===== config.mk =====
export PLATFORM = ihp-sg13g2
export DESIGN_NAME = terminal_access_arbiter
export DESIGN_NICKNAME = d
export VERILOG_FILES = /design/src/rtl/terminal_access_arbiter.sv
export SDC_FILE = /design/constraint.sdc
export NUM_CORES = 1
export LEC_CHECK = 0
export ABC_AREA = 1
export BUFFER_PORTS_ARGS = -buffer_cell sg13g2_buf_2
export CORE_AREA = 25 25 177 180
export CTS_CLUSTER_DIAMETER = 150
export DETAILED_ROUTE_END_ITERATION = 8
export DIE_AREA = 0 0 202 205
export PLACE_DENSITY = 0.51
export REMOVE_ABC_BUFFERS = 1
export SLEW_MARGIN = 20
export SYNTH_ARGS = -nofsm -noshare
export SYNTH_HDL_FRONTEND = slang
export SYNTH_SLANG_ARGS = --single-unit

===== constraint.sdc =====
create_clock -name clk -period 3.3 [get_ports clk]
set_clock_uncertainty 0.2 [all_clocks]
set_input_delay 0.33 -clock clk [delete_from_list [all_inputs] [get_ports clk]]
set_output_delay 0.33 -clock clk [all_outputs]
set_load 0.01 [all_outputs]

===== src/rtl/terminal_access_arbiter.sv =====
// Two-terminal (LEDS / MATRIZ) access arbiter with per-channel authentication and round-robin grants.
// Optional deny lockout is enabled by defining DENY_LOCKOUT_EN.
module terminal_access_arbiter #(
  parameter int unsigned N_CH        = 2,
  parameter int unsigned HOLD_CYCLES = 4,
  parameter int unsigned LOCK_CYCLES = 16
) (
  input  logic                clk,
  input  logic                rst_n,
  input  logic [N_CH-1:0]     req_valid,
  input  logic [3*N_CH-1:0]   req_code,
  input  logic [3*N_CH-1:0]   req_func,
  input  logic [N_CH-1:0]     req_term,
  input  logic [55:0]         perm_table,
  output logic [N_CH-1:0]     req_ack,
  output logic [N_CH-1:0]     req_deny,
  output logic [N_CH-1:0]     locked,
  output logic                led_valid,
  output logic [2:0]          led_func,
  output logic [2:0]          led_owner,
  output logic                mat_valid,
  output logic [2:0]          mat_func,
  output logic [2:0]          mat_owner
);

  localparam int unsigned HW = $clog2(HOLD_CYCLES + 1);

  typedef enum logic {S_IDLE = 1'b0, S_HOLD = 1'b1} state_t;

  if (N_CH < 2 || N_CH > 8 || HOLD_CYCLES < 1 || LOCK_CYCLES < 1) begin : g_param_chk
    $error("terminal_access_arbiter: illegal parameter value");
  end

  logic [N_CH-1:0][2:0] w_code;
  logic [N_CH-1:0][2:0] w_fn;
  logic [N_CH-1:0][5:0] w_pidx;
  logic [N_CH-1:0]      w_perm;
  logic [N_CH-1:0]      w_armed;
  logic [N_CH-1:0]      w_locked;
  logic [N_CH-1:0]      w_deny_c;
  logic [N_CH-1:0]      w_ack_c;
  logic [N_CH-1:0]      w_grant_led;
  logic [N_CH-1:0]      w_grant_mat;
  logic [N_CH-1:0]      r_ack;
  logic [N_CH-1:0]      r_deny;
  logic [N_CH-1:0]      r_consumed;

  // Per-channel decode: permission lookup into the 7-bit mask of the presented code
  for (genvar g = 0; g < N_CH; g++) begin : g_dec
    assign w_code[g] = req_code[3*g +: 3];
    assign w_fn[g]   = req_func[3*g +: 3];
    assign w_pidx[g] = 6'(7 * 32'(w_code[g]) + 32'(w_fn[g]));
    assign w_perm[g] = (w_fn[g] != 3'd7) && perm_table[w_pidx[g]];
  end

  assign w_armed  = req_valid & ~r_consumed & ~w_locked;
  assign w_deny_c = w_armed & ~w_perm;
  assign w_ack_c  = w_grant_led | w_grant_mat;

  // First candidate at or after ptr, wrapping modulo N_CH
  function automatic logic [2:0] rr_pick(input logic [N_CH-1:0] cand, input logic [2:0] ptr);
    logic [2:0]      win;
    logic            hit;
    logic [N_CH-1:0] sh;
    int unsigned     k;
    win = '0;
    hit = 1'b0;
    for (int unsigned i = 0; i < N_CH; i++) begin
      k = 32'(ptr) + i;
      if (k >= N_CH) k = k - N_CH;
      sh = cand >> k;
      if (!hit && sh[0]) begin
        hit = 1'b1;
        win = 3'(k);
      end
    end
    return win;
  endfunction

  for (genvar t = 0; t < 2; t++) begin : g_term
    state_t          r_state, w_state_nx;
    logic [HW-1:0]   r_cnt, w_cnt_nx;
    logic [2:0]      r_ptr, w_ptr_nx;
    logic [2:0]      r_func, w_func_nx;
    logic [2:0]      r_owner, w_owner_nx;
    logic            r_valid, w_valid_nx;
    logic [N_CH-1:0] w_cand;
    logic [N_CH-1:0] w_grant;
    logic [2:0]      w_win;
    logic            w_hit;

    if (t == 0) begin : g_led
      assign w_cand      = w_armed & w_perm & ~req_term;
      assign w_grant_led = w_grant;
      assign led_valid   = r_valid;
      assign led_func    = r_func;
      assign led_owner   = r_owner;
    end else begin : g_mat
      assign w_cand      = w_armed & w_perm & req_term;
      assign w_grant_mat = w_grant;
      assign mat_valid   = r_valid;
      assign mat_func    = r_func;
      assign mat_owner   = r_owner;
    end

    assign w_win = rr_pick(w_cand, r_ptr);
    assign w_hit = |w_cand;

    always_ff @(posedge clk or negedge rst_n) begin
      if (!rst_n) begin
        r_state <= S_IDLE;
        r_cnt   <= '0;
        r_ptr   <= '0;
        r_func  <= '0;
        r_owner <= '0;
        r_valid <= 1'b0;
      end else begin
        r_state <= w_state_nx;
        r_cnt   <= w_cnt_nx;
        r_ptr   <= w_ptr_nx;
        r_func  <= w_func_nx;
        r_owner <= w_owner_nx;
        r_valid <= w_valid_nx;
      end
    end

    // Grant only from IDLE; HOLD counts down and always leaves one IDLE cycle behind it
    always_comb begin
      w_state_nx = r_state;
      w_cnt_nx   = r_cnt;
      w_ptr_nx   = r_ptr;
      w_func_nx  = r_func;
      w_owner_nx = r_owner;
      w_valid_nx = r_valid;
      w_grant    = '0;
      case (r_state)
        S_IDLE: begin
          if (w_hit) begin
            w_grant    = {{(N_CH-1){1'b0}}, 1'b1} << w_win;
            w_state_nx = S_HOLD;
            w_cnt_nx   = HW'(HOLD_CYCLES);
            w_valid_nx = 1'b1;
            w_func_nx  = w_fn[w_win];
            w_owner_nx = w_win;
            w_ptr_nx   = (w_win == 3'(N_CH - 1)) ? 3'd0 : w_win + 3'd1;
          end
        end
        S_HOLD: begin
          if (r_cnt == HW'(1)) begin
            w_state_nx = S_IDLE;
            w_cnt_nx   = '0;
            w_valid_nx = 1'b0;
          end else begin
            w_cnt_nx = r_cnt - HW'(1);
          end
        end
        default: begin
          w_state_nx = S_IDLE;
          w_valid_nx = 1'b0;
        end
      endcase
    end
  end

  // Response pulses and consumed flags; a request re-arms only after req_valid drops
  always_ff @(posedge clk or negedge rst_n) begin
    if (!rst_n) begin
      r_ack      <= '0;
      r_deny     <= '0;
      r_consumed <= '0;
    end else begin
      r_ack      <= w_ack_c;
      r_deny     <= w_deny_c;
      r_consumed <= req_valid & (r_consumed | w_ack_c | w_deny_c);
    end
  end

  assign req_ack  = r_ack;
  assign req_deny = r_deny;

`ifdef DENY_LOCKOUT_EN
  localparam int unsigned LW = $clog2(LOCK_CYCLES + 1);

  logic [N_CH-1:0]         r_locked;
  logic [N_CH-1:0][1:0]    r_dcnt;
  logic [N_CH-1:0][LW-1:0] r_lcnt;

  // Third consecutive deny locks the channel out; ack or lock expiry resets the count
  always_ff @(posedge clk or negedge rst_n) begin
    if (!rst_n) begin
      r_locked <= '0;
      r_dcnt   <= '0;
      r_lcnt   <= '0;
    end else begin
      for (int c = 0; c < N_CH; c++) begin
        if (r_locked[c]) begin
          if (r_lcnt[c] == LW'(1)) begin
            r_locked[c] <= 1'b0;
            r_lcnt[c]   <= '0;
            r_dcnt[c]   <= '0;
          end else begin
            r_lcnt[c] <= r_lcnt[c] - LW'(1);
          end
        end else if (w_ack_c[c]) begin
          r_dcnt[c] <= '0;
        end else if (w_deny_c[c]) begin
          if (r_dcnt[c] == 2'd2) begin
            r_locked[c] <= 1'b1;
            r_lcnt[c]   <= LW'(LOCK_CYCLES);
            r_dcnt[c]   <= 2'd3;
          end else begin
            r_dcnt[c] <= r_dcnt[c] + 2'd1;
          end
        end
      end
    end
  end

  assign w_locked = r_locked;
`else
  assign w_locked = '0;
`endif

  assign locked = w_locked;

endmodule

### Yosys cells after proc, flatten, opt, wreduce, memory -nomap -nowiden

Index checks and enable logic that the tools add are counted.

* add/subtract/negate cells: 12
* multipliers: 2
* eq/ne operators: 10
* shifts and indexed selects: 6
* bitwise operators: 14
* magnitude comparators: 8
* reduce and logical (&&, ||, !) cells: 12
* mux-type cells: 42

Operators with widths (number)
* 2-to-1 mux 32 bit: 4
* right shift 2 x 32 -> 1 bit: 4
* 2-to-1 mux 3 bit: 14
* less-than comparator 6 x 7 -> 1 bit (second input constant): 2
* adder 6 x 3 -> 6 bit: 2
* bitwise AND 2 bit: 6
* binary-select mux 1 bit (select 6 bit): 2
* equality test 3 x 1 -> 1 bit (second input constant): 4
* multiplier 3 x 3 -> 6 bit (first input constant): 2
* 2-to-1 mux 1 bit: 12
* one-hot mux 3 bit (2 select lines): 2
* subtractor 4 x 2 -> 5 bit (second input constant): 2
* adder 3 x 1 -> 4 bit (second input constant): 2
* greater-or-equal comparator 4 x 2 -> 1 bit (second input constant): 2
* 2-to-1 mux 2 bit: 4
* one-hot mux 1 bit (2 select lines): 4
* AND reduction 2 bit: 4
* subtractor 3 x 2 -> 4 bit (second input constant): 2
* adder 3 x 1 -> 3 bit (second input constant): 2
* greater-or-equal comparator 3 x 2 -> 1 bit (second input constant): 2
* less-than comparator 3 x 2 -> 1 bit (second input constant): 2
* != test 3 bit (second input constant): 2
* inverter 2 bit: 3
* bitwise OR 2 bit: 3
* 8 further kinds: 18

* register bits: 34

### Longest topological paths before layout

Gate-level depths: netlist (run 1).

* word-level depth: 19
* mapped depth: 25
* depth with buffers taken out: 23

### Least setup slack after synthesis (run 1)

OpenSTA, ideal clock, no wires.

* kind: input -> register
* start point: in req_code[0]
* end point: reg r_consumed[0]
* buffers on the path: 5
* arrival: 1.968 ns
* cell stages on the path: 21
* data required time: 2.982 ns
* setup time: 0.118 ns
* setup slack: 1.014 ns
* cells stage by stage: buf_8 nand2_2 nand3_1 buf_8 nand3_1 buf_4 nand2_2 buf_8 buf_16 o21ai_1 nand2_1 nand3_1 and2_1 nand3_1 nand2_2 nand4_1 a21oi_2 nand2_2 nand2_2 nor2b_2 nor2b_2

* longest elaborated chain between the ends: 19

Ends and longest elaborated chain
* from (decl): line 11 `input logic [3*N_CH-1:0] req_code,`
* multiplier 3 x 3 -> 6 bit (*): line 52 `assign w_pidx[g] = 6'(7 * 32'(w_code[g]) + 32'(w_fn[g]));`
* adder 6 x 3 -> 6 bit (*): line 52
* binary-select mux 1 bit (select 6 bit) (*): line 53 `assign w_perm[g] = (w_fn[g] != 3'd7) && perm_table[w_pidx[g]];`
* 2-to-1 mux 1 bit (not written as such) (*): line 53
* logical AND 1 bit (*): line 53
* bitwise AND 2 bit (*): line 93, 99
* bitwise AND 2 bit (on tied branches): line 93, 99
* right shift 2 x 32 -> 1 bit: line 71 `sh = cand >> k;`
* [3 not listed]
* 2-to-1 mux 3 bit: line 72 `if (!hit && sh[0]) begin`
* left shift 1 x 3 -> 2 bit: line 139 `w_grant = {{(N_CH-1){1'b0}}, 1'b1} << w_win;`
* 2-to-1 mux 2 bit: line 138 `if (w_hit) begin`
* 2-to-1 mux 2 bit: line 136 `case (r_state)`
* bitwise OR 2 bit (*): line 58 `assign w_ack_c = w_grant_led | w_grant_mat;`
* named net w_ack_c[0]: line 41 `logic [N_CH-1:0] w_ack_c;`
* bitwise OR 2 bit (*) (2 in series): line 174 `r_consumed <= req_valid & (r_consumed | w_ack_c | w_deny_c);`
* bitwise AND 2 bit (*): line 174
* to (signal assigned): line 174
* to (decl): line 46 `logic [N_CH-1:0] r_consumed;`

The timed path passes the listed nets; every way through them passes the cells marked *. The select of a mux whose other input is x is not followed.
A chain may end at the register's enable or synchronous reset.

### Final worst setup path (run 1)

Ends and elaborated chain as after synthesis.

==> impl_metrics.tcl, run 1 <==
set metrics [dict create \
    final_antenna_net_count 0 \
    final.setup.tns_ps 0 \
    die_area_um2 41400 \
    grt-ovfl-total 0 \
    switching_power_uw 405 \
    drive_gt1_share_pct 20.8 \
    internal_power_uw 916 \
    grtUsageTotal_pct 4.74 \
    htree_levels 2 \
    via_per_inst 5.68 \
    max_stage_delay_ps 230 \
    core_um2 22900 \
    clk_pin_slew_ps 30 \
    drv_fanout 0 \
    metal2Wirelength_mm 8.47 \
    route.detailed.wl_per_inst_um 23.8 \
    clock-sinks 26 \
    vdd_drop_max_uv 2070 \
    syn_area_per_cell_um2 10.6 \
    final_core_util_pct 27.9 \
    wl_metal4_um 392 \
    fmax_mhz 374 \
    required_ps 3130 \
    cap_violations 0 \
    syn2layout_area_growth_pct 13.3 \
    crit_fanout 8 \
    endpoint_kind "flip-flop" \
    cts_buffers 5 \
    clockPowerShare_pct 14.4 \
    ys_seq_elements 26 \
    drtPass1Iterations 4 \
    startpoint_type "input port" \
    die_y_um 205 \
    p_per_area_nw_per_um2 207 \
    sw_frac_of_total_pct 30.6 \
    cts_resized 0 \
    clock_path_buffers 2 \
    synth_sequential_area_ratio_pct 22.6 \
    initial_core_util_pct 24.7 \
    crit_path_frequent_cell "nand3_1" \
    leakagePower_nw 1040 \
    rsz0062_at_grt "false" \
    ioPinCount 94 \
    die_width_um 202 \
    root_buffer "buf_8" \
    pre_cts_ws_ps 486 \
    cts_setup_buffers 0 \
    drc 0 \
    period_share_pct 81.0 \
    hold_violations 0 \
    finalSetupViolations 0 \
    worst-setup-path-type "input port to flip-flop" \
    layout_common_cells "nand2_1 (130), buf_2 (89), inv_1 (64), a21oi_1 (57), nand3_1 (55)" \
    hpwl_mm 13.2 \
    p_seq_share_pct 49.0 \
    cts-hold-fix-buffers 0 \
    syn_area_um2 5640 \
    finalMaxSlewViolations 0 \
    fin_nets 708 \
    grt_pass1_wl_mm 22.7 \
    hold_class "flip-flop to flip-flop" \
    status "completed" \
    antenna_found_initial 0 \
    num_vias 3600 \
    ys_warn_count 1 \
    relSlewSlack_pct 89.3 \
    route.metal3.wl_mm 6.21 \
    clock_latency_ps 150 \
    synth_cell_types 30 \
    period_minus_slack_ps 2670 \
    cpMaxStageDelayCell "a21oi_2" \
    gp_congestion 0.518 \
    worst_slew_pin_slew_ps 267 \
    port_buffers 87 \
    critPathArrivalTime_ps 2500 \
    tap_cells 0 \
    diodes 0 \
    final_common_cell "nand2_1" \
    crit_chain "buf_2 -> nor2_2 -> inv_1 -> nand3_1 -> nand3_1 -> nand2_2 -> buf_2 -> buf_1 -> nor2_1 -> a21oi_1 -> nand3_1 -> nand3_1 -> nand3_1 -> nand2_1 -> nand2_2 -> nand4_1 -> a21oi_2 -> nand2_2 -> nand2_2 -> nor2b_2 -> nor2b_2" \
    grt_max_degree 9 \
    num_rows 40 \
    drt_iter0_drc 175 \
    grt_pass1_vias 3563 \
    synth_cells 534 \
    cts_tree "done" \
    p_comb_share_pct 36.6 \
    setup_ws_ps 626 \
    drt-total-wl_mm 15.1 \
]
[cell usage after synthesis]
cell,number,area [µm²]
a21o_1,3,38.1
a21oi_1,57,517
a21oi_2,4,58.1
and2_1,2,18.1
and3_1,1,12.7
buf_1,8,58.1
buf_16,1,45.4
buf_2,4,36.3
buf_4,8,116
buf_8,7,165
dfrbpq_1,26,1270
inv_1,62,337
inv_2,2,14.5
inv_4,4,43.5
mux2_1,1,18.1
nand2_1,130,943
nand2_2,18,196
nand2b_1,8,72.6
nand2b_2,1,14.5
nand3_1,55,499
nand4_1,8,87.1
nor2_1,50,363
nor2_2,6,65.3
nor2b_1,7,63.5
nor2b_2,3,38.1
nor3_1,1,9.07
nor4_1,2,21.8
o21ai_1,51,463
tielo,1,7.26
xnor2_1,3,43.5
[critical path, delay by kind of cell]
| family | cells | cell delay, ps |
|---|---|---|
| compound gates | 2 | 280 |
| simple gates | 15 | 1460 |
| buf+inv | 4 | 430 |
[per-stage QoR]
stage | power [mW] | std cells | area (µm²) | hold WS [ps]
final | 1.32 | 634 | 6390 | 99.3
after global routing | 1.42 | 634 | 6390 | 121
after CTS | 1.33 | 634 | 6390 | 104
after detailed placement | 1.14 | 627 | 6260 | 95.6
after global placement | 1.14 | 627 | 6260 | 89.5
after floorplan | 0.950 | 511 | 5250 | 80.8
[cell type report]
cell class / instances / area [µm²]
Fill cell: 1673 / 16500
Multi-Input combinational cell: 411 / 3540
Sequential cell: 26 / 1270
Timing Repair Buffer: 116 / 1000
Inverter: 68 / 396
Clock buffer: 5 / 118
Tie cell: 6 / 43.5
Clock inverter: 2 / 10.9
[layer usage]
| metal | track usage (%) | up-vias | share of wire (%) |
|---|---|---|---|
| Metal1 | - | 1933 | - |
| Metal2 | 12.6 | 1594 | 56 |
| Metal3 | 7.04 | 73 | 41 |
| Metal4 | 0 | 0 | 2.6 |
| Metal5 | 0 | - | 0 |
[final timing paths]
| kind | start | end | slack (ps) | cells past startpoint |
|---|---|---|---|---|
| max | req_code[0] | r_consumed[0]$_DFF_PN0_ | 630 | 21 |
| min | mat_valid$_DFFE_PN0P_ | mat_valid$_DFFE_PN0P_ | 100 | 2 |
| max reg2reg | r_consumed[1]$_DFF_PN0_ | r_consumed[1]$_DFF_PN0_ | 1960 | 6 |
| min reg2reg | mat_valid$_DFFE_PN0P_ | mat_valid$_DFFE_PN0P_ | 100 | 2 |
| max in group asynchronous | rst_n | req_ack[1]$_DFF_PN0_ | 2370 | 2 |
| min in group asynchronous | rst_n | mat_func[0]$_DFFE_PN0P_ | 220 | 1 |
[sequential cells by signal, summed over array words and instances (netlist names)]
signal / cells
g_term.r_cnt: 6
g_term.r_ptr: 2
g_term.r_state: 2
led_func: 3
led_owner: 1
led_valid: 1
mat_func: 3
mat_owner: 1
mat_valid: 1
r_consumed: 2
req_ack: 2
req_deny: 2
[power groups by stage]
stage / registers [mW] / logic, mW / clock network [mW]
after floorplan: 0.655 / 0.295 / 0
after global placement: 0.653 / 0.485 / 0
after detailed placement: 0.654 / 0.489 / 0
after CTS: 0.650 / 0.492 / 0.193
after global routing: 0.659 / 0.554 / 0.204
final: 0.648 / 0.484 / 0.190
[cells by family after synthesis]
kind of cell              synth area share [%]
xor gates and xnor gates                 0.772
AOI/OAI and AO/OA                         19.1
muxes                                    0.322
other                                    0.129
DFF                                       22.6
buffers and inverters                     14.5
and+or+nand+nor                           42.6
(Power assumes the default switching activity.)
==> run 2, diff against run 1 <==
==> constraint.sdc (replaced) <==
create_clock -name clk -period 2.7 [get_ports clk]
set_clock_uncertainty 0.2 [all_clocks]
set_input_delay 0.27 -clock clk [delete_from_list [all_inputs] [get_ports clk]]
set_output_delay 0.27 -clock clk [all_outputs]
set_load 0.01 [all_outputs]
==> impl_metrics.tcl, run 2 (synthesis results as in run 1) <==
set metrics [dict create \
    num_vias 3631 \
    route.detailed.wl_per_inst_um 23.2 \
    rsz0062_at_grt "true" \
    final_common_cell "nand2_1" \
    via_per_inst 5.58 \
    max_stage_delay_ps 220 \
    syn2layout_area_growth_pct 16.4 \
    wl_metal4_um 523 \
    status "completed" \
    grt_busiest_layer "Metal2" \
    hold_class "input port to flip-flop" \
    cts_resized 0 \
    vdd_drop_max_uv 3810 \
    cpMaxStageDelayCell "nand2b_2" \
    endpoint_kind "flip-flop" \
    internal_power_mw 1.13 \
    setup_ws_ps 223 \
    die_y_um 205 \
    core_um2 22900 \
    htree_levels 2 \
    drt_iter0_drc 174 \
    grtUsageTotal_pct 4.73 \
    fmax_mhz 404 \
    metal3_usage_pct 7.03 \
    ioPinCount 94 \
    final_core_util_pct 28.7 \
    worst_slew_pin_slew_ps 236 \
    p_per_area_nw_per_um2 248 \
    startpoint_type "input port" \
    grt_pass1_vias 3580 \
    cts-hold-fix-buffers 0 \
    finalSetupViolations 0 \
    grt-ovfl-total 0 \
    final_antenna_net_count 0 \
    finalMaxSlewViolations 0 \
    required_ps 2520 \
    gp_congestion 0.522 \
    root_buffer "buf_8" \
    cts_setup_buffers 0 \
    pre_cts_ws_ps -29.6 \
    crit_fanout 8 \
    drc 0 \
    sw_frac_of_total_pct 30.5 \
    drtPass1Iterations 4 \
    use_metal4_pct 0 \
    crit_path_frequent_cell "nand2_1" \
    tap_cells 0 \
    diodes 0 \
    p_comb_share_pct 37.2 \
    layout_common_cells "nand2_1 (130), buf_2 (97), inv_1 (64), a21oi_1 (57), nand3_1 (55)" \
    cts_tree "done" \
    worst-setup-path-type "input port to flip-flop" \
    largest_register_ffs 6 \
    route.metal3.wl_mm 6.11 \
    p_seq_share_pct 48.6 \
    hpwl_mm 13.3 \
    metal2Wirelength_mm 8.47 \
    initial_core_util_pct 24.7 \
    metal2_usage_pct 12.5 \
    critPathArrivalTime_ps 2300 \
    num_rows 40 \
    critical_path.top_delay_family "simple AND/OR/NAND/NOR gates" \
    period_share_pct 91.7 \
    switching_power_uw 497 \
    grt_pass1_wl_mm 23.0 \
    clockPowerShare_pct 14.2 \
    port_buffers 87 \
    crit_chain "buf_2 -> inv_4 -> nand2_2 -> nand3_1 -> buf_4 -> buf_1 -> nand2_1 -> nand2_1 -> nand2_2 -> buf_2 -> o21ai_1 -> a21oi_1 -> o21ai_1 -> nand2_1 -> nand2_1 -> nand2_1 -> nand2_2 -> nand4_1 -> nand2b_2 -> nor2_2 -> nor2_1 -> a21oi_1" \
    grt_max_degree 9 \
    hold_violations 0 \
    cap_violations 0 \
    critPathBufInv 5 \
    clock-sinks 26 \
    drv_fanout 0 \
    top_register "g_term.r_cnt" \
    relSlewSlack_pct 90.6 \
    die_width_um 202 \
    period_minus_slack_ps 2480 \
    drt-total-wl_mm 15.1 \
    leakagePower_nw 1030 \
    fin_nets 725 \
    die_area_um2 41400 \
    cts_buffers 5 \
    antenna_found_initial 0 \
    clock_latency_ps 140 \
    drive_gt1_share_pct 22.0 \
    clock_path_buffers 2 \
    clk_pin_slew_ps 30 \
]
[run 2: changes by cell type in the layout (fill, tap and decap cells not counted), sizes merged]
| cell | previous run | this run |
|---|---|---|
| buf | 121 | 138 |
[run 2: per-stage QoR]
stage	cells	instance area [µm²]	hold WS (ps)	total power [mW]	setup TNS, ps
2_1_floorplan	511	5250	80.8	1.16	0
3_5_place_dp	641	6410	87.8	1.41	-29.6
5_1_grt	651	6560	86.7	1.75	-23.1
4_1_cts	648	6540	76.8	1.65	0
6_report	651	6560	84.7	1.63	0
3_3_place_gp	641	6410	97.3	1.41	0
[run 2: final timing paths]
check | slack [ps] | endpoint | cells past startpoint | start
setup / recovery | 220 | r_consumed[1]$_DFF_PN0_ | 22 | req_code[4]
setup reg to reg | 1350 | r_consumed[1]$_DFF_PN0_ | 6 | r_consumed[1]$_DFF_PN0_
max in group asynchronous | 1620 | r_consumed[0]$_DFF_PN0_ | 3 | rst_n
hold / removal | 80 | r_consumed[1]$_DFF_PN0_ | 3 | req_valid[1]
hold reg to reg | 90 | led_valid$_DFFE_PN0P_ | 2 | led_valid$_DFFE_PN0P_
min in group asynchronous | 140 | led_func[0]$_DFFE_PN0P_ | 1 | rst_n
[run 2: power by group through the flow]
stage          Combinational (mW)  Clock, mW  Sequential, mW
6_report                    0.607      0.231           0.793
5_1_grt                     0.694      0.249           0.805
4_1_cts                     0.615      0.236           0.795
3_5_place_dp                0.612          0           0.799
3_3_place_gp                0.607          0           0.799
2_1_floorplan               0.360          0           0.801
[run 2: final cells by class]
cell class	count	area (µm²)
flip-flops and latches	26	1270
clock inverters	2	10.9
fillers	1668	16300
inverters	68	396
repair buffers	133	1180
clock buffers	5	118
tie cells	6	43.5
multi-input cells	411	3540
[run 2: layer usage]
metal	share of wire [%]	up-vias
Metal5	0	-
Metal2	56	1590
Metal1	-	1960
Metal4	3.5	0
Metal3	40	81
[run 2: tightest hold or removal path: cells and delay by family]
family,cells,cell delay (ps)
buf+inv,2,100
compound gates,1,30
==> run 3, diff against run 2 <==
--- a/config.mk
+++ b/config.mk
@@ -11,7 +11,7 @@
 export CTS_CLUSTER_DIAMETER = 150
 export DETAILED_ROUTE_END_ITERATION = 8
 export DIE_AREA = 0 0 202 205
-export PLACE_DENSITY = 0.51
+export PLACE_DENSITY_LB_ADDON = 0.08
 export REMOVE_ABC_BUFFERS = 1
 export SLEW_MARGIN = 20
 export SYNTH_ARGS = -nofsm -noshare
==> impl_metrics.tcl, run 3 (synthesis results as in run 1) <==
set metrics [dict create \
    cts_buffers 5 \
    ioPinCount 94 \
    cap_violations 0 \
    finalInstanceArea_um2 6610 \
    status "completed" \
    rsz0062_at_grt "false" \
    drt-total-wl_mm 16.0 \
    drt_iter0_drc 139 \
    hpwl_mm 14.2 \
    r2r-end "r_consumed[0]$_DFF_PN0_" \
    wl_metal4_um 86 \
    setup_ws_ps 288 \
    root_buffer "buf_8" \
    clock-sinks 26 \
    required_ps 2530 \
    min_to "r_consumed[1]$_DFF_PN0_" \
    num_vias 3508 \
    relSlewSlack_pct 87.2 \
    post_dp_cell_area_um2 6460 \
    period_share_pct 89.3 \
    antenna_found_initial 0 \
    worst_slew_pin_slew_ps 321 \
    worst-setup-path-type "input port to flip-flop" \
    tap_cells 0 \
    grt_pass1_wl_mm 24.4 \
    largest_register_ffs 6 \
    cts_tree "done" \
    die_area_um2 41400 \
    port_buffers 87 \
    drive_gt1_share_pct 22.8 \
    min_path_cells 3 \
    clock_latency_ps 140 \
    grt-ovfl-total 0 \
    critPathArrivalTime_ps 2240 \
    grt_pass1_vias 3692 \
    grt_max_degree 9 \
    metal2Wirelength_mm 8.44 \
    stdcell_count 650 \
    initial_core_util_pct 24.7 \
    r2r-start "r_consumed[0]$_DFF_PN0_" \
    rr_worst_depth 7 \
    clk_pin_slew_ps 30 \
    fmax_mhz 415 \
    numPlacedInstances 642 \
    num_rows 40 \
    leakagePower_nw 1030 \
    fin_nets 724 \
    clock_path_buffers 2 \
    drv_fanout 0 \
    grtUsageTotal_pct 5.09 \
    fill_cells 1661 \
    final.setup.tns_ps 0 \
    endpoint_kind "flip-flop" \
    via_per_inst 5.40 \
    route.metal3.wl_mm 7.46 \
    finalSetupViolations 0 \
    final_antenna_net_count 0 \
    p_per_area_nw_per_um2 250 \
    crit_fanout 8 \
    drtPass1Iterations 4 \
    gp_congestion 0.539 \
    diodes 0 \
    final_core_util_pct 28.9 \
    min-delay-start "req_valid[1]" \
    htree_levels 2 \
    rrSetupSlack_ps 1370 \
    die_y_um 205 \
    startpoint_type "input port" \
    route.detailed.wl_per_inst_um 24.6 \
    hold_violations 0 \
    pre_cts_ws_ps 69.2 \
    hold_class "input port to flip-flop" \
    die_width_um 202 \
    vdd_drop_max_uv 3790 \
    core_um2 22900 \
    layout_common_cells "nand2_1 (130), buf_2 (99), inv_1 (64), a21oi_1 (57), nand3_1 (55)" \
    drc 0 \
    syn2layout_area_growth_pct 17.2 \
    period_minus_slack_ps 2410 \
    top_register "g_term.r_cnt" \
    finalMaxSlewViolations 0 \
    final_common_cell "nand2_1" \
]
run 3: final cells by class:
cell class                 count  area, µm²  area share, %
inverter                      68        396           5.98
timing repair buffer         132       1230           18.6
sequential                    26       1270           19.3
clock inverter                 2       10.9          0.165
multi-input combinational    411       3540           53.6
clock buffer                   5        118           1.78
tie                            6       43.5          0.659
run 3: worst max path at each step:
stage,endpoint,slack (ps),from,depth (start not counted)
floorplan,r_consumed[0]$_DFF_PN0_,80,req_func[0],17
global placement,led_func[2]$_DFFE_PN0P_,90,req_func[0],21
finish,r_consumed[0]$_DFF_PN0_,290,req_code[0],23
global route,r_consumed[0]$_DFF_PN0_,3,req_code[0],23
CTS,r_consumed[1]$_DFF_PN0_,220,req_code[4],20
detailed placement,r_consumed[1]$_DFF_PN0_,70,req_code[4],20
run 3: where the power goes:
| group | total (mW) | switching [mW] | internal (mW) |
|---|---|---|---|
| Sequential | 0.795 | 0.0576 | 0.737 |
| Combinational | 0.619 | 0.358 | 0.261 |
| Clock | 0.236 | 0.0959 | 0.139 |
| Total | 1.65 | 0.511 | 1.14 |
run 3: timing repair:
action                     in CTS  in global routing
setup buffers                   0                  1
hold buffers                    0                  0
setup endpoints to repair       0                  3
resized for setup               0                  1
run 3: through the flow:
step,hold WS (ps),power (mW)
after CTS,80.8,1.67
after global routing,86.7,1.77
after global placement,91.3,1.43
final,85.7,1.65
after detailed placement,96.2,1.43
after floorplan,80.8,1.16
run 3: routing by layer:
| metal | GRT usage, % | share of wire, % | vias up |
|---|---|---|---|
| Metal1 | - | - | 1959 |
| Metal2 | 12.0 | 53 | 1524 |
| Metal3 | 8.67 | 47 | 25 |
| Metal4 | 0 | 0.54 | 0 |
| Metal5 | 0 | 0 | - |
run 3: critical path, cell delays in order:
cell	delay, ps
buf_2	100
nand2_2	60
inv_1	40
o21ai_1	130
nand2_1	80
nand2_1	70
nand2_2	80
buf_2	140
o21ai_1	210
nand2_1	100
nand2_1	40
nand2_1	50
nand2_1	40
nor2_1	40
nor2_1	60
nand2_1	90
nand2_2	50
nand4_1	190
a21oi_2	210
nand2_2	90
nand2_2	60
nor2b_2	30
nor2b_2	40
